$ cat config.mk
export PLATFORM = asap7
export DESIGN_NAME = apb_master_fsm
export DESIGN_NICKNAME = d
export VERILOG_FILES = /design/src/rtl/apb_master_fsm.sv
export SDC_FILE = /design/constraint.sdc
export NUM_CORES = 1
export LEC_CHECK = 0
export ABC_CLOCK_PERIOD_IN_PS = 285
export BUFFER_PORTS_ARGS = -buffer_cell BUFx2_ASAP7_75t_R
export CAP_MARGIN = 20
export CELL_PAD_IN_SITES_DETAIL_PLACEMENT = 2
export CELL_PAD_IN_SITES_GLOBAL_PLACEMENT = 2
export CORE_MARGIN = 1.2
export CORE_UTILIZATION = 32
export CORNER = TC
export CTS_BUF_LIST = BUFx16f_ASAP7_75t_R
export CTS_CLUSTER_DIAMETER = 5
export DETAILED_ROUTE_END_ITERATION = 16
export GPL_TIMING_DRIVEN = 0
export PLACE_DENSITY_LB_ADDON = 0.1
export SLEW_MARGIN = 10
export SYNTH_ARGS = -nofsm -noshare
export SYNTH_HDL_FRONTEND = slang
export SYNTH_SLANG_ARGS = --single-unit
$ cat constraint.sdc
# times in ps, capacitances in fF
create_clock -name clk -period 285 [get_ports clk]
set_input_delay 42.75 -clock clk [delete_from_list [all_inputs] [get_ports clk]]
set_output_delay 42.75 -clock clk [all_outputs]
set_load 2 [all_outputs]
$ cat src/rtl/apb_master_fsm.sv
// APB requester: turns one accepted valid/ready command into a single APB SETUP+ACCESS
// transfer and returns the completion (read data, slave error or timeout) on a response port.
module apb_master_fsm #(
  parameter int ADDR_WIDTH     = 16,
  parameter int DATA_WIDTH     = 32,
  parameter int TIMEOUT_CYCLES = 16
) (
  input  logic                  clk,
  input  logic                  preset_n,
  input  logic                  req_valid,
  output logic                  req_ready,
  input  logic [ADDR_WIDTH-1:0] req_addr,
  input  logic                  req_write,
  input  logic [DATA_WIDTH-1:0] req_wdata,
  output logic                  rsp_valid,
  input  logic                  rsp_ready,
  output logic [DATA_WIDTH-1:0] rsp_rdata,
  output logic                  rsp_err,
  output logic                  rsp_timeout,
  output logic [ADDR_WIDTH-1:0] paddr,
  output logic                  pwrite,
  output logic                  psel,
  output logic                  penable,
  output logic [DATA_WIDTH-1:0] pwdata,
  input  logic                  pready,
  input  logic [DATA_WIDTH-1:0] prdata,
  input  logic                  pslverr
);

  typedef enum logic [1:0] {
    S_IDLE   = 2'd0,
    S_SETUP  = 2'd1,
    S_ACCESS = 2'd2,
    S_RESP   = 2'd3
  } state_t;

  // The counter holds (ACCESS cycles elapsed - 1), so it only needs to reach TIMEOUT_CYCLES-1.
  localparam int CW        = (TIMEOUT_CYCLES > 2) ? $clog2(TIMEOUT_CYCLES) : 1;
  localparam int TLAST_INT = (TIMEOUT_CYCLES > 0) ? TIMEOUT_CYCLES - 1 : 0;
  localparam logic [CW-1:0] LP_TLAST = CW'(TLAST_INT);

  state_t                r_state;
  state_t                w_next_state;
  logic [ADDR_WIDTH-1:0] r_addr;
  logic                  r_write;
  logic [DATA_WIDTH-1:0] r_wdata;
  logic [CW-1:0]         r_tcnt;
  logic [DATA_WIDTH-1:0] r_rsp_rdata;
  logic                  r_rsp_err;
  logic                  r_rsp_timeout;
  logic                  w_accept;
  logic                  w_done;
  logic                  w_tmo;

  assign w_accept = (r_state == S_IDLE) && req_valid;
  assign w_done   = (r_state == S_ACCESS) && pready;
  // pready on the final allowed ACCESS cycle takes priority over the timeout.
  assign w_tmo    = (TIMEOUT_CYCLES != 0) && (r_state == S_ACCESS) && !pready
                    && (r_tcnt == LP_TLAST);

  always_ff @(posedge clk or negedge preset_n) begin
    if (!preset_n) begin
      r_state <= S_IDLE;
    end else begin
      r_state <= w_next_state;
    end
  end

  always_comb begin
    w_next_state = r_state;
    req_ready    = 1'b0;
    psel         = 1'b0;
    penable      = 1'b0;
    rsp_valid    = 1'b0;
    pwdata       = '0;
    rsp_rdata    = '0;
    rsp_err      = 1'b0;
    rsp_timeout  = 1'b0;
    case (r_state)
      S_IDLE: begin
        req_ready = 1'b1;
        if (req_valid) w_next_state = S_SETUP;
      end
      S_SETUP: begin
        psel         = 1'b1;
        pwdata       = r_write ? r_wdata : '0;
        w_next_state = S_ACCESS;
      end
      S_ACCESS: begin
        psel    = 1'b1;
        penable = 1'b1;
        pwdata  = r_write ? r_wdata : '0;
        if (w_done || w_tmo) w_next_state = S_RESP;
      end
      S_RESP: begin
        rsp_valid   = 1'b1;
        rsp_rdata   = r_rsp_rdata;
        rsp_err     = r_rsp_err;
        rsp_timeout = r_rsp_timeout;
        if (rsp_ready) w_next_state = S_IDLE;
      end
      default: w_next_state = S_IDLE;
    endcase
  end

  assign paddr  = r_addr;
  assign pwrite = r_write;

  always_ff @(posedge clk or negedge preset_n) begin
    if (!preset_n) begin
      r_addr        <= '0;
      r_write       <= 1'b0;
      r_wdata       <= '0;
      r_tcnt        <= '0;
      r_rsp_rdata   <= '0;
      r_rsp_err     <= 1'b0;
      r_rsp_timeout <= 1'b0;
    end else begin
      if (w_accept) begin
        r_addr  <= req_addr;
        r_write <= req_write;
        r_wdata <= req_wdata;
      end
      if (r_state == S_SETUP) begin
        r_tcnt <= '0;
      end else if (r_state == S_ACCESS) begin
        r_tcnt <= r_tcnt + 1'b1;
      end
      if (w_done) begin
        r_rsp_err     <= pslverr;
        r_rsp_timeout <= 1'b0;
        r_rsp_rdata   <= (!r_write && !pslverr) ? prdata : '0;
      end else if (w_tmo) begin
        r_rsp_err     <= 1'b1;
        r_rsp_timeout <= 1'b1;
        r_rsp_rdata   <= '0;
      end
    end
  end

endmodule

### After elaboration in Yosys (flattened, before gate mapping)

Index checks and enable logic that the tools add are counted.

| storage, ports and cells | value |
|---|---|
| flip-flop bits (word level) | 89 |
| input bits | 87 |
| output and inout bits | 87 |
| logic and storage cells | 51 |

| cells by class | value |
|---|---|
| add/sub/neg operators | 1 |
| equality and inequality tests | 7 |
| mux-type cells | 21 |
| reductions and logical operators | 14 |

Operators with widths:

| kind | number |
|---|---|
| 32-bit two-way mux | 6 |
| 1-bit two-way mux | 9 |
| 4-bit two-way mux | 2 |
| 2-bit one-hot mux with 4 select lines | 1 |
| 2-bit two-way mux | 3 |
| 1-bit logical AND | 5 |
| 4-bit by 1-bit adder with 4-bit output (second input constant) | 1 |
| 2-bit equality test (second input constant) | 2 |
| 4-bit equality test (second input constant) | 1 |
| 2-bit != test (second input constant) | 2 |
| 2-bit nonzero test | 2 |
| 1-bit logical NOT | 3 |
| 3-bit AND reduction | 1 |
| 2-bit by 1-bit equality test with 1-bit output (second input constant) | 1 |
| 2-bit logical NOT | 1 |
| 2-bit by 1-bit != test with 1-bit output (second input constant) | 1 |
| 2-bit OR reduction | 1 |
| 1-bit logical OR | 1 |

### Longest topological paths before layout

Gate-level depths: netlist of the first run.

| logic depth | value |
|---|---|
| depth in word-level cells | 6 |
| depth in mapped cells | 6 |
| depth with buffers taken out | 4 |

### Worst setup path before layout of the first run

Ideal clock, no wire load.

| path | value |
|---|---|
| path kind | reg2out |
| start | register r_state[1] |
| end | output rsp_rdata[0] |
| arrival | 214.5 ps |
| setup slack | 27.8 ps |
| stages on the path, launching flop included | 6 |
| buffers on the path | 2 |
| path through | DFFASRHQNx1 > BUFx4f > OR2x2 > INVx1 > BUFx2 > AND2x2 |

| on the way | value |
|---|---|
| cells in the longest elaborated chain, start to end | 2 |

RTL lines:

| what | RTL line | text |
|---|---|---|
| start, declared | 42 | `state_t r_state;` |
| start signal, assigned | 65 | `r_state <= w_next_state;` |
| 2-bit equality test | 79 | `case (r_state)` |
| 32-bit two-way mux | 79 |  |
| end, declared | 17 | `output logic [DATA_WIDTH-1:0] rsp_rdata,` |

Every way passes these cells.

### Final worst setup path of the first run

| path | value |
|---|---|
| start | register r_state[1] |
| end | output pwdata[8] |

| on the way | value |
|---|---|
| cells in the longest elaborated chain, start to end | 3 |

RTL lines:

| what | RTL line | text |
|---|---|---|
| 2-bit equality test / 2-bit by 1-bit equality test with 1-bit output (equally long branches) | 79 |  |
| 2-bit OR reduction (no line) (*) | n/a |  |
| 32-bit two-way mux (*) | n/a |  |
| end, declared | 24 | `output logic [DATA_WIDTH-1:0] pwdata,` |

Mark *: on every way between the ends. The rest lies on a longest branch, timed or not.

==> results.json, run 1 <==
{
  "core_um2": 184,
  "synth_top_area_share_pct": 55.7,
  "ys_warn_count": 1,
  "synth_cell_types": 24,
  "finClkSkew_ps": 3.54,
  "drc": 0,
  "io_pins": 174,
  "drive_above_1_share_pct": 40.7,
  "diodes": 0,
  "required_ps": 242,
  "hpwl_um": 1290,
  "grt_pass1_wl_um": 2590,
  "p_total_uw": 2060,
  "die_h_um": 16.2,
  "area.growth.synth_to_final_pct": 43.3,
  "rsz0062_at_grt": "yes",
  "io_buffer_count": 173,
  "stdcell_count": 791,
  "cts_tree": "done",
  "ys_seq_elements": 89,
  "clkTransAtPathRegs_ps": 12,
  "num_vias": 4767,
  "syn_inst": 404,
  "fmax_mhz": 3230,
  "fillers": 1216,
  "fin_crit_ps": 309,
  "critPathArrivalTime_ps": 266,
  "clk_path_buf_depth": 2,
  "slew_violations": 0,
  "rows": 50,
  "m3_wirelength_um": 790,
  "grt_overflow": 0,
  "synthSimpleGateAreaFrac_pct": 19.8,
  "layout_setup_ws_ps": -24.1,
  "cts.sinks": 89,
  "fin_crit_sh_pct": 108,
  "root_buffer": "BUFx16f",
  "firstDrtPassIters": 4,
  "start_util_pct": 32.8,
  "wl_um": 1670,
  "cts_made_buffers": 9,
  "violations": "negative setup slack",
  "m4_length_um": 164,
  "powerDensity_nw_per_um2": 23800,
  "slew_headroom_pct": 69.7,
  "regArea_um2": 33.7,
  "endpoint_kind": "primary output",
  "synthTopCellsByCount": "DFFASRHQNx1, NOR2x1, INVx1",
  "hold_viol_final": 0,
  "synth-adder-area-share_pct": 0,
  "drt_iter0_markers": 80,
  "grt_pass1_vias": 4944,
  "synthArstFlopShare_pct": 100,
  "clkLatencyLatePin_ps": 48,
  "die_width_um": 16.2,
  "highest_layer": "M5",
  "synth_area_um2": 60.5,
  "synth_compound_area_share_pct": 15.0,
  "cts.htree.levels": 3,
  "fp.dieArea_um2": 261,
  "yosysTopAreaCell": "DFFASRHQNx1",
  "leakagePower_uw": 0.0671,
  "detail-route-antenna-nets": 0,
  "multiInputGateArea_um2": 22.0,
  "via_per_inst": 6.03,
  "synth_comb_area_leader": "simple AND/OR/NAND/NOR gates",
  "worstHoldPathType": "input port to asynchronous set/reset pin",
  "worst_slew_pin_slew_ps": 96.9,
  "outcome": "complete, but fails checks",
  "setup_violations": 64,
  "yosysSeqAreaShare_pct": 55.7,
  "startpoint": "r_state[1]",
  "peakVddDrop_mv": 5.32,
  "final_area_um2": 86.7,
  "grt_usage_pct": 7.80,
  "synth-xor-area-share_pct": 0.530,
  "crit_type": "flop to primary output",
  "wl_m2_um": 597,
  "cts_hold_repair.buffers": 0,
  "synthMostInstantiatedCell": "DFFASRHQNx1",
  "synth_ff_type": "DFFASRHQNx1",
  "grt_max_degree": 34,
  "ys_top_cells_by_area": "DFFASRHQNx1, NOR2x1, AO21x1",
  "cp-start-kind": "flop",
  "num-nets-final": 775,
  "r2r_start": "r_state[1]",
  "hold_slack_ps": 2.06,
  "place_congestion": 0.539,
  "postSynthAreaPerCell_um2": 0.150,
  "post_drt_wl_per_cell_um": 2.11,
  "crit_fanout": 7,
  "max-cap-violations": 0,
  "dpl_cell_area_um2": 80.6,
  "post-place-cells": 767,
  "regToRegSetupSlack_ps": 6
}
==> per-stage QoR <==
step	utilization, %	setup WS (ps)	setup TNS (ps)
3_3_place_gp	43.3	-12.7	-306
3_5_place_dp	43.7	-16.5	-409
4_1_cts	46.5	-28.2	-1291
6_report	47.0	-24.1	-1101
2_1_floorplan	-	27.8	0
5_1_grt	47.0	-34.3	-1748
==> final timing paths <==
| path | to | depth (start not counted) |
|---|---|---|
| worst max-delay path | pwdata[8] | 6 |
| worst min-delay path | r_rsp_rdata[9] | 1 |
| worst max register to register | r_rsp_rdata[17] | 7 |
| worst min register to register | r_rsp_timeout | 1 |
| max in group asynchronous | r_wdata[26] | 3 |
| min in group clk | r_state[1] | 2 |
==> cell families (layout without fill, tap and decap cells) <==
group	after synthesis	count (layout)
XOR/XNOR	2	2
AND/OR/NAND/NOR	136	136
other	1	89
flip-flops	89	89
buffers and inverters	85	284
AO/OA/AOI/OAI	91	91
==> registers in the layout, summed over array words and instances (netlist names) <==
name and cells:
r_state 2, r_rsp_timeout 1, r_wdata 32, pwrite 1, r_tcnt 4, r_rsp_rdata 32
paddr 16, r_rsp_err 1
==> what timing repair did <==
action,in CTS,in global routing
setup buffers,6,1
pin swaps,1,2
gates cloned,3,0
resized for setup,57,16
endpoints found under the setup margin,65,65
==> placed cells by master, fill, tap and decap left out, drive strengths merged <==
cell,n
NOR2,84
AO21,52
DFFASRHQN,89
OR4,3
OAI21,2
XOR2,1
TIEHI,89
AND2,34
BUF,222
AO32,33
AND3,7
INV,62
OR2,1
OA211,1
XNOR2,1
NAND2,3
AOI21,3
OR3,4
==> critical path: stages (launching register included) <==
cell,delay (ps)
DFFASRHQNx1,64
BUFx6f,25
XOR2x2,31
NAND2x2,29
BUFx6f,33
NOR2x1,12
BUFx3,21
==> cell type report <==
class / instances / area share, %
Clock inverter: 5 / 0.387
Tie cell: 89 / 4.49
Tap cell: 100 / 3.36
Buffer: 28 / 3.58
Sequential cell: 89 / 38.9
Timing Repair Buffer: 185 / 17.7
Clock buffer: 9 / 3.33
Inverter: 57 / 2.94
Multi-Input combinational cell: 229 / 25.4
==> power breakdown <==
part / internal [µW] / switching, µW
Sequential: 603 / 124
Combinational: 492 / 472
Clock: 222 / 147
Total: 1320 / 743
==> metal layers <==
metal | vias to the layer above | global-route usage, %
M1 | 1781 | -
M2 | 2615 | 15.4
M5 | 0 | 3.89
M6 | 0 | 0
M7 | - | 0
M3 | 269 | 15.5
M4 | 102 | 3.48
No activity file was read; power rests on OpenSTA's default activity.
==> run 2, diff against run 1 <==
- ABC_CLOCK_PERIOD_IN_PS: 285 -> 277
- CORE_UTILIZATION: 32 -> 29
- PLACE_DENSITY_LB_ADDON: 0.1 -> 0.2
- clock period: 285 -> 277 ps (I/O delays scaled with it)
==> run 2 against run 1 <==
The flow still finishes with violations (negative setup slack). Cell count increased by 2.1%. Register-to-register slack is essentially flat. Flip-flop and latch count unchanged. Routed wire length up 5.9%. Combinational power grew 27%. Sequential share of layout area decreased by 3.2 points. Worst hold slack better by 4.0 ps. Global-route usage down 0.37 points. First-iteration DRC count is 6.3% lower. Critical path depth unchanged. Clock-buffer cell count unchanged. Non-clock buffer count rose by 12. Largest cell class unchanged.
==> results.json, run 2 (synthesized netlist as in run 1, its figures left out) <==
{
  "die_h_um": 16.8,
  "fmax_mhz": 3250,
  "cts.htree.levels": 3,
  "worstHoldStart": "rsp_ready",
  "fin_crit_ps": 308,
  "hold_slack_ps": 6.03,
  "reg2reg_depth": 7,
  "rows": 52,
  "cp-start-kind": "flop",
  "drive_above_1_share_pct": 42.3,
  "stdcell_count": 808,
  "peakVddDrop_mv": 5.16,
  "powerDensity_nw_per_um2": 24800,
  "post_drt_wl_per_cell_um": 2.19,
  "regToRegSetupSlack_ps": 6,
  "diodes": 0,
  "core_um2": 202,
  "num_vias": 4835,
  "fp.dieArea_um2": 284,
  "finalSetupTns_ps": -1705,
  "num-nets-final": 787,
  "start_util_pct": 30.0,
  "fin_crit_sh_pct": 111,
  "via_per_inst": 5.98,
  "violations": "negative setup slack",
  "gr-usage-m2_pct": 14.7,
  "area.growth.synth_to_final_pct": 56.2,
  "reg2reg_to": "r_rsp_rdata[5]",
  "final_cell_mix": "BUFx2, DFFASRHQNx1, TIEHIx1",
  "root_buffer": "BUFx16f",
  "grt_usage_pct": 7.43,
  "dpl_cell_area_um2": 80.7,
  "clkLatencyLatePin_ps": 49,
  "cts_made_buffers": 9,
  "place_congestion": 0.526,
  "clk_path_buf_depth": 2,
  "grt_max_degree": 38,
  "final_area_um2": 94.5,
  "io_buffer_count": 173,
  "r2r_start": "r_state[1]",
  "gr-usage-m4_pct": 3.64,
  "io_pins": 174,
  "cts.sinks": 89,
  "hold_viol_final": 0,
  "max-cap-violations": 0,
  "crit_type": "flop to primary output",
  "grt_overflow": 0,
  "gr-usage-m3_pct": 14.7,
  "critPathArrivalTime_ps": 266,
  "grt_pass1_vias": 5024,
  "worst_slew_pin_slew_ps": 74.6,
  "setup_violations": 65,
  "crit_fanout": 7,
  "worstHoldPathType": "input port to flop",
  "required_ps": 235,
  "layout_setup_ws_ps": -30.9,
  "drc": 0,
  "drt_iter0_markers": 75,
  "cts_tree": "done",
  "holdPathStages": 2,
  "slew_violations": 0,
  "detail-route-antenna-nets": 0,
  "outcome": "complete, but fails checks",
  "finClkSkew_ps": 4.50,
  "slew_headroom_pct": 76.7,
  "hpwl_um": 1300,
  "grt_pass1_wl_um": 2670,
  "grt-busiest-layer": "M3",
  "leakagePower_uw": 0.0857,
  "die_width_um": 16.8,
  "rsz0062_at_grt": "yes",
  "final_common_cell": "BUFx2",
  "holdPathEnd": "r_state[1]",
  "clkTransAtPathRegs_ps": 11,
  "firstDrtPassIters": 4,
  "post-place-cells": 771,
  "endpoint_kind": "primary output",
  "wl_um": 1770
}
==> run 2: changes by cell type in the layout (fill, tap and decap cells not counted), sizes merged <==
cell  before  now
BUF      222  234
INV       62   63
==> run 2: where the power goes <==
group | leakage (µW) | switching [µW] | total [µW] | internal (µW)
combinational | 0.0662 | 556 | 1220 | 663
sequential | 0.0146 | 130 | 751 | 621
clock | 0.00491 | 151 | 379 | 228
total | 0.0857 | 838 | 2350 | 1510
==> run 2: worst max path at each step <==
stage | to | depth (start not counted) | slack (ps) | from
6_report | pwdata[27] | 6 | -31 | r_state[1]
5_1_grt | pwdata[27] | 6 | -42 | r_state[1]
4_1_cts | pwdata[13] | 6 | -34 | r_state[1]
3_3_place_gp | rsp_rdata[24] | 6 | -19 | r_state[1]
3_5_place_dp | rsp_rdata[2] | 6 | -21 | r_state[1]
2_1_floorplan | rsp_rdata[0] | 5 | 21 | r_state[1]
==> run 2: routing by layer <==
| layer | vias to the layer above | wire, µm |
|---|---|---|
| M5 | 2 | 108 |
| M6 | 0 | 0 |
| M1 | 1806 | - |
| M3 | 273 | 862 |
| M2 | 2640 | 638 |
| M4 | 114 | 157 |
| M7 | - | 0 |
==> run 2: area by class of cell <==
| cell class | count | area, µm² |
|---|---|---|
| inverters | 57 | 2.62 |
| multi-input cells | 229 | 24.3 |
| repair buffers | 198 | 20.0 |
| plain buffers | 27 | 3.78 |
| clock buffers | 9 | 2.89 |
| tie cells | 89 | 3.89 |
| well taps | 104 | 3.03 |
| fillers | 1301 | 107 |
| clock inverters | 6 | 0.350 |
| flip-flops and latches | 89 | 33.7 |
==> run 2: timing repair <==
action,4_1_cts,5_1_grt
pin swaps,1,1
resized for setup,80,148
gates cloned,3,4
hold buffers,1,0
setup buffers,10,5
endpoints found under the setup margin,65,139
endpoints found under the hold margin,15,0
==> run 2: per-stage QoR <==
stage                     power, µW  util (%)  setup WS [ps]
final                          2350      46.9          -30.9
after global routing           2450      46.9          -42.4
after CTS                      2150      43.2          -34.3
after detailed placement       1640      40.0          -20.8
after global placement         1620      39.7          -19.2
after floorplan                1380         -           21.0
==> run 2: critical path, cell delays in order, from the launching register on <==
cell         delay [ps]
DFFASRHQNx1          64
BUFx6f               25
XOR2x2               30
NAND2x2              30
BUFx6f               32
NOR2x1               11
BUFx3                22
==> run 3, diff against run 2 <==
- PLACE_DENSITY: default -> 0.78
- PLACE_DENSITY_LB_ADDON: 0.2 -> default
==> run 3 against run 2 <==
The run still ends with negative setup slack unresolved. Clock power up 4%. First-iteration DRC count up 65%. Worst setup slack worse by 3.6 ps. Global-route usage up 0.39 points. Sequential power about the same. Critical path type unchanged. Register-to-register slack worse by 9.8 ps. Maximum frequency down 1.2%. Flip-flop and latch count unchanged. Critical endpoint is now pwdata[7].
==> results.json, run 3 (synthesized netlist as in run 1, its figures left out) <==
{
  "post_drt_wl_per_cell_um": 2.26,
  "slowest_delay_ps": 65,
  "fp.dieArea_um2": 284,
  "stdcell_count": 806,
  "p_int_uw": 1500,
  "drc": 0,
  "grt_pass1_vias": 5185,
  "path_common_cell": "BUFx6f",
  "num_vias": 4902,
  "hold_viol_final": 0,
  "final_cell_mix": "BUFx2, DFFASRHQNx1, TIEHIx1",
  "fin_crit_sh_pct": 112,
  "leakagePower_uw": 0.0844,
  "powerDensity_nw_per_um2": 24900,
  "power_frac_seq_pct": 32.1,
  "hold_slack_ps": 5.09,
  "max-cap-violations": 0,
  "drt_iter0_markers": 124,
  "firstDrtPassIters": 4,
  "drive_above_1_share_pct": 42.0,
  "diodes": 0,
  "m3_wirelength_um": 920,
  "area.growth.synth_to_final_pct": 55.3,
  "start_util_pct": 30.0,
  "final_area_um2": 94.0,
  "slew_violations": 0,
  "p_sw_share_pct": 36.2,
  "p_total_uw": 2340,
  "crit_slowest_cell": "DFFASRHQNx1",
  "p_comb_share_pct": 51.1,
  "p_switching_uw": 849,
  "crit_type": "flop to primary output",
  "rows": 52,
  "wl_m2_um": 650,
  "peakVddDrop_mv": 5.17,
  "cts.htree.levels": 3,
  "path_cells": "BUFx6f > XOR2x2 > NAND2x2 > BUFx6f > NOR2x1 > BUFx3",
  "core_um2": 202,
  "fmax_mhz": 3210,
  "m4_length_um": 155,
  "grt_pass1_wl_um": 2790,
  "num-nets-final": 784,
  "cts_made_buffers": 9,
  "dpl_cell_area_um2": 80.8,
  "critPathArrivalTime_ps": 270,
  "cts.sinks": 89,
  "final_common_cell": "BUFx2",
  "clkLatencyLatePin_ps": 49,
  "endpoint_kind": "primary output",
  "fillers": 1246,
  "io_pins": 174,
  "root_buffer": "BUFx16f",
  "io_buffer_count": 173,
  "crit_fanout": 7,
  "clkPwrFrac_pct": 16.8,
  "worstHoldPathType": "input port to flop",
  "finClkSkew_ps": 4.93,
  "die_width_um": 16.8,
  "wl_um": 1820,
  "violations": "negative setup slack",
  "die_h_um": 16.8,
  "fin_crit_ps": 312,
  "outcome": "complete, but fails checks",
  "place_congestion": 0.552,
  "clkTransAtPathRegs_ps": 14,
  "slew_headroom_pct": 75.8,
  "setup_violations": 80,
  "grt_overflow": 0,
  "grt_max_degree": 39,
  "via_per_inst": 6.08,
  "clk_path_buf_depth": 2,
  "layout_setup_ws_ps": -34.5,
  "rsz0062_at_grt": "yes",
  "cts_tree": "done",
  "worst_slew_pin_slew_ps": 77.5,
  "reg2reg_depth": 7,
  "grt_usage_pct": 7.82,
  "holdPathStages": 2,
  "required_ps": 235,
  "cp-start-kind": "flop",
  "post-place-cells": 771,
  "detail-route-antenna-nets": 0,
  "hpwl_um": 1320
}
==> run 3: cell types whose count changed in the layout (fill, tap and decap cells not counted), moves of 2 or more <==
cell    previous run  this run
AND3x2             3         1
BUFx2            107       115
BUFx3             40        34
INVx2              5         7
INVx1             56        54
AND3x1             4         6
BUFx4f             7         3
==> run 3: cell type report <==
class,count,area [µm²],share of cell area [%]
flip-flops and latches,89,33.7,35.9
multi-input cells,229,24.2,25.7
repair buffers,194,19.7,21.0
tie cells,89,3.89,4.14
plain buffers,28,3.48,3.71
well taps,104,3.03,3.23
clock buffers,9,2.89,3.07
inverters,57,2.62,2.79
clock inverters,7,0.481,0.512
==> run 3: final timing paths <==
path / to / startpoint / slack (ps)
max: pwdata[7] / r_state[1] / -35
min: r_state[1] / rsp_ready / 5
max reg2reg: r_rsp_rdata[23] / r_state[0] / -4
min reg2reg: r_rsp_timeout / r_rsp_timeout / 62
max in group asynchronous: r_wdata[18] / preset_n / 176
min in group asynchronous: r_rsp_rdata[10] / preset_n / 13
==> run 3: power groups by stage <==
stage / Sequential (µW) / Combinational [µW] / Clock [µW]
2_1_floorplan: 734 / 644 / 0
3_3_place_gp: 747 / 872 / 0
3_5_place_dp: 750 / 892 / 0
4_1_cts: 746 / 1150 / 398
5_1_grt: 765 / 1260 / 413
6_report: 753 / 1200 / 394
==> run 3: repair_timing <==
| action | 4_1_cts | 5_1_grt |
|---|---|---|
| pin swaps | 1 | 1 |
| setup buffers | 10 | 2 |
| endpoints found under the hold margin | 14 | 0 |
| gates resized for setup | 181 | 31 |
| setup endpoints to repair | 65 | 97 |
| hold buffers | 1 | 0 |
| gates cloned | 6 | 0 |
==> run 3: worst max-delay path: cells and delay by family (launching register included) <==
family | cells | cell delay [ps]
AND/OR/NAND/NOR | 2 | 41
flip-flops | 1 | 65
XOR/XNOR | 1 | 31
buffers and inverters | 3 | 80
==> run 3: stage by stage <==
step | worst slack (ps) | setup TNS [ps] | utilization [%]
2_1_floorplan | 21.0 | 0 | -
3_3_place_gp | -18.5 | -749 | 39.7
3_5_place_dp | -24.7 | -961 | 40.1
4_1_cts | -36.4 | -1882 | 45.7
5_1_grt | -43.7 | -2659 | 46.6
6_report | -34.5 | -1896 | 46.6
==> run 3: metal layers <==
layer,track usage [%],share of wire [%],vias to the layer above
M6,0,0,0
M5,3.03,5.4,0
M7,0,0,-
M3,16.4,50,280
M2,15.6,36,2706
M1,-,-,1801
M4,3.05,8.5,115
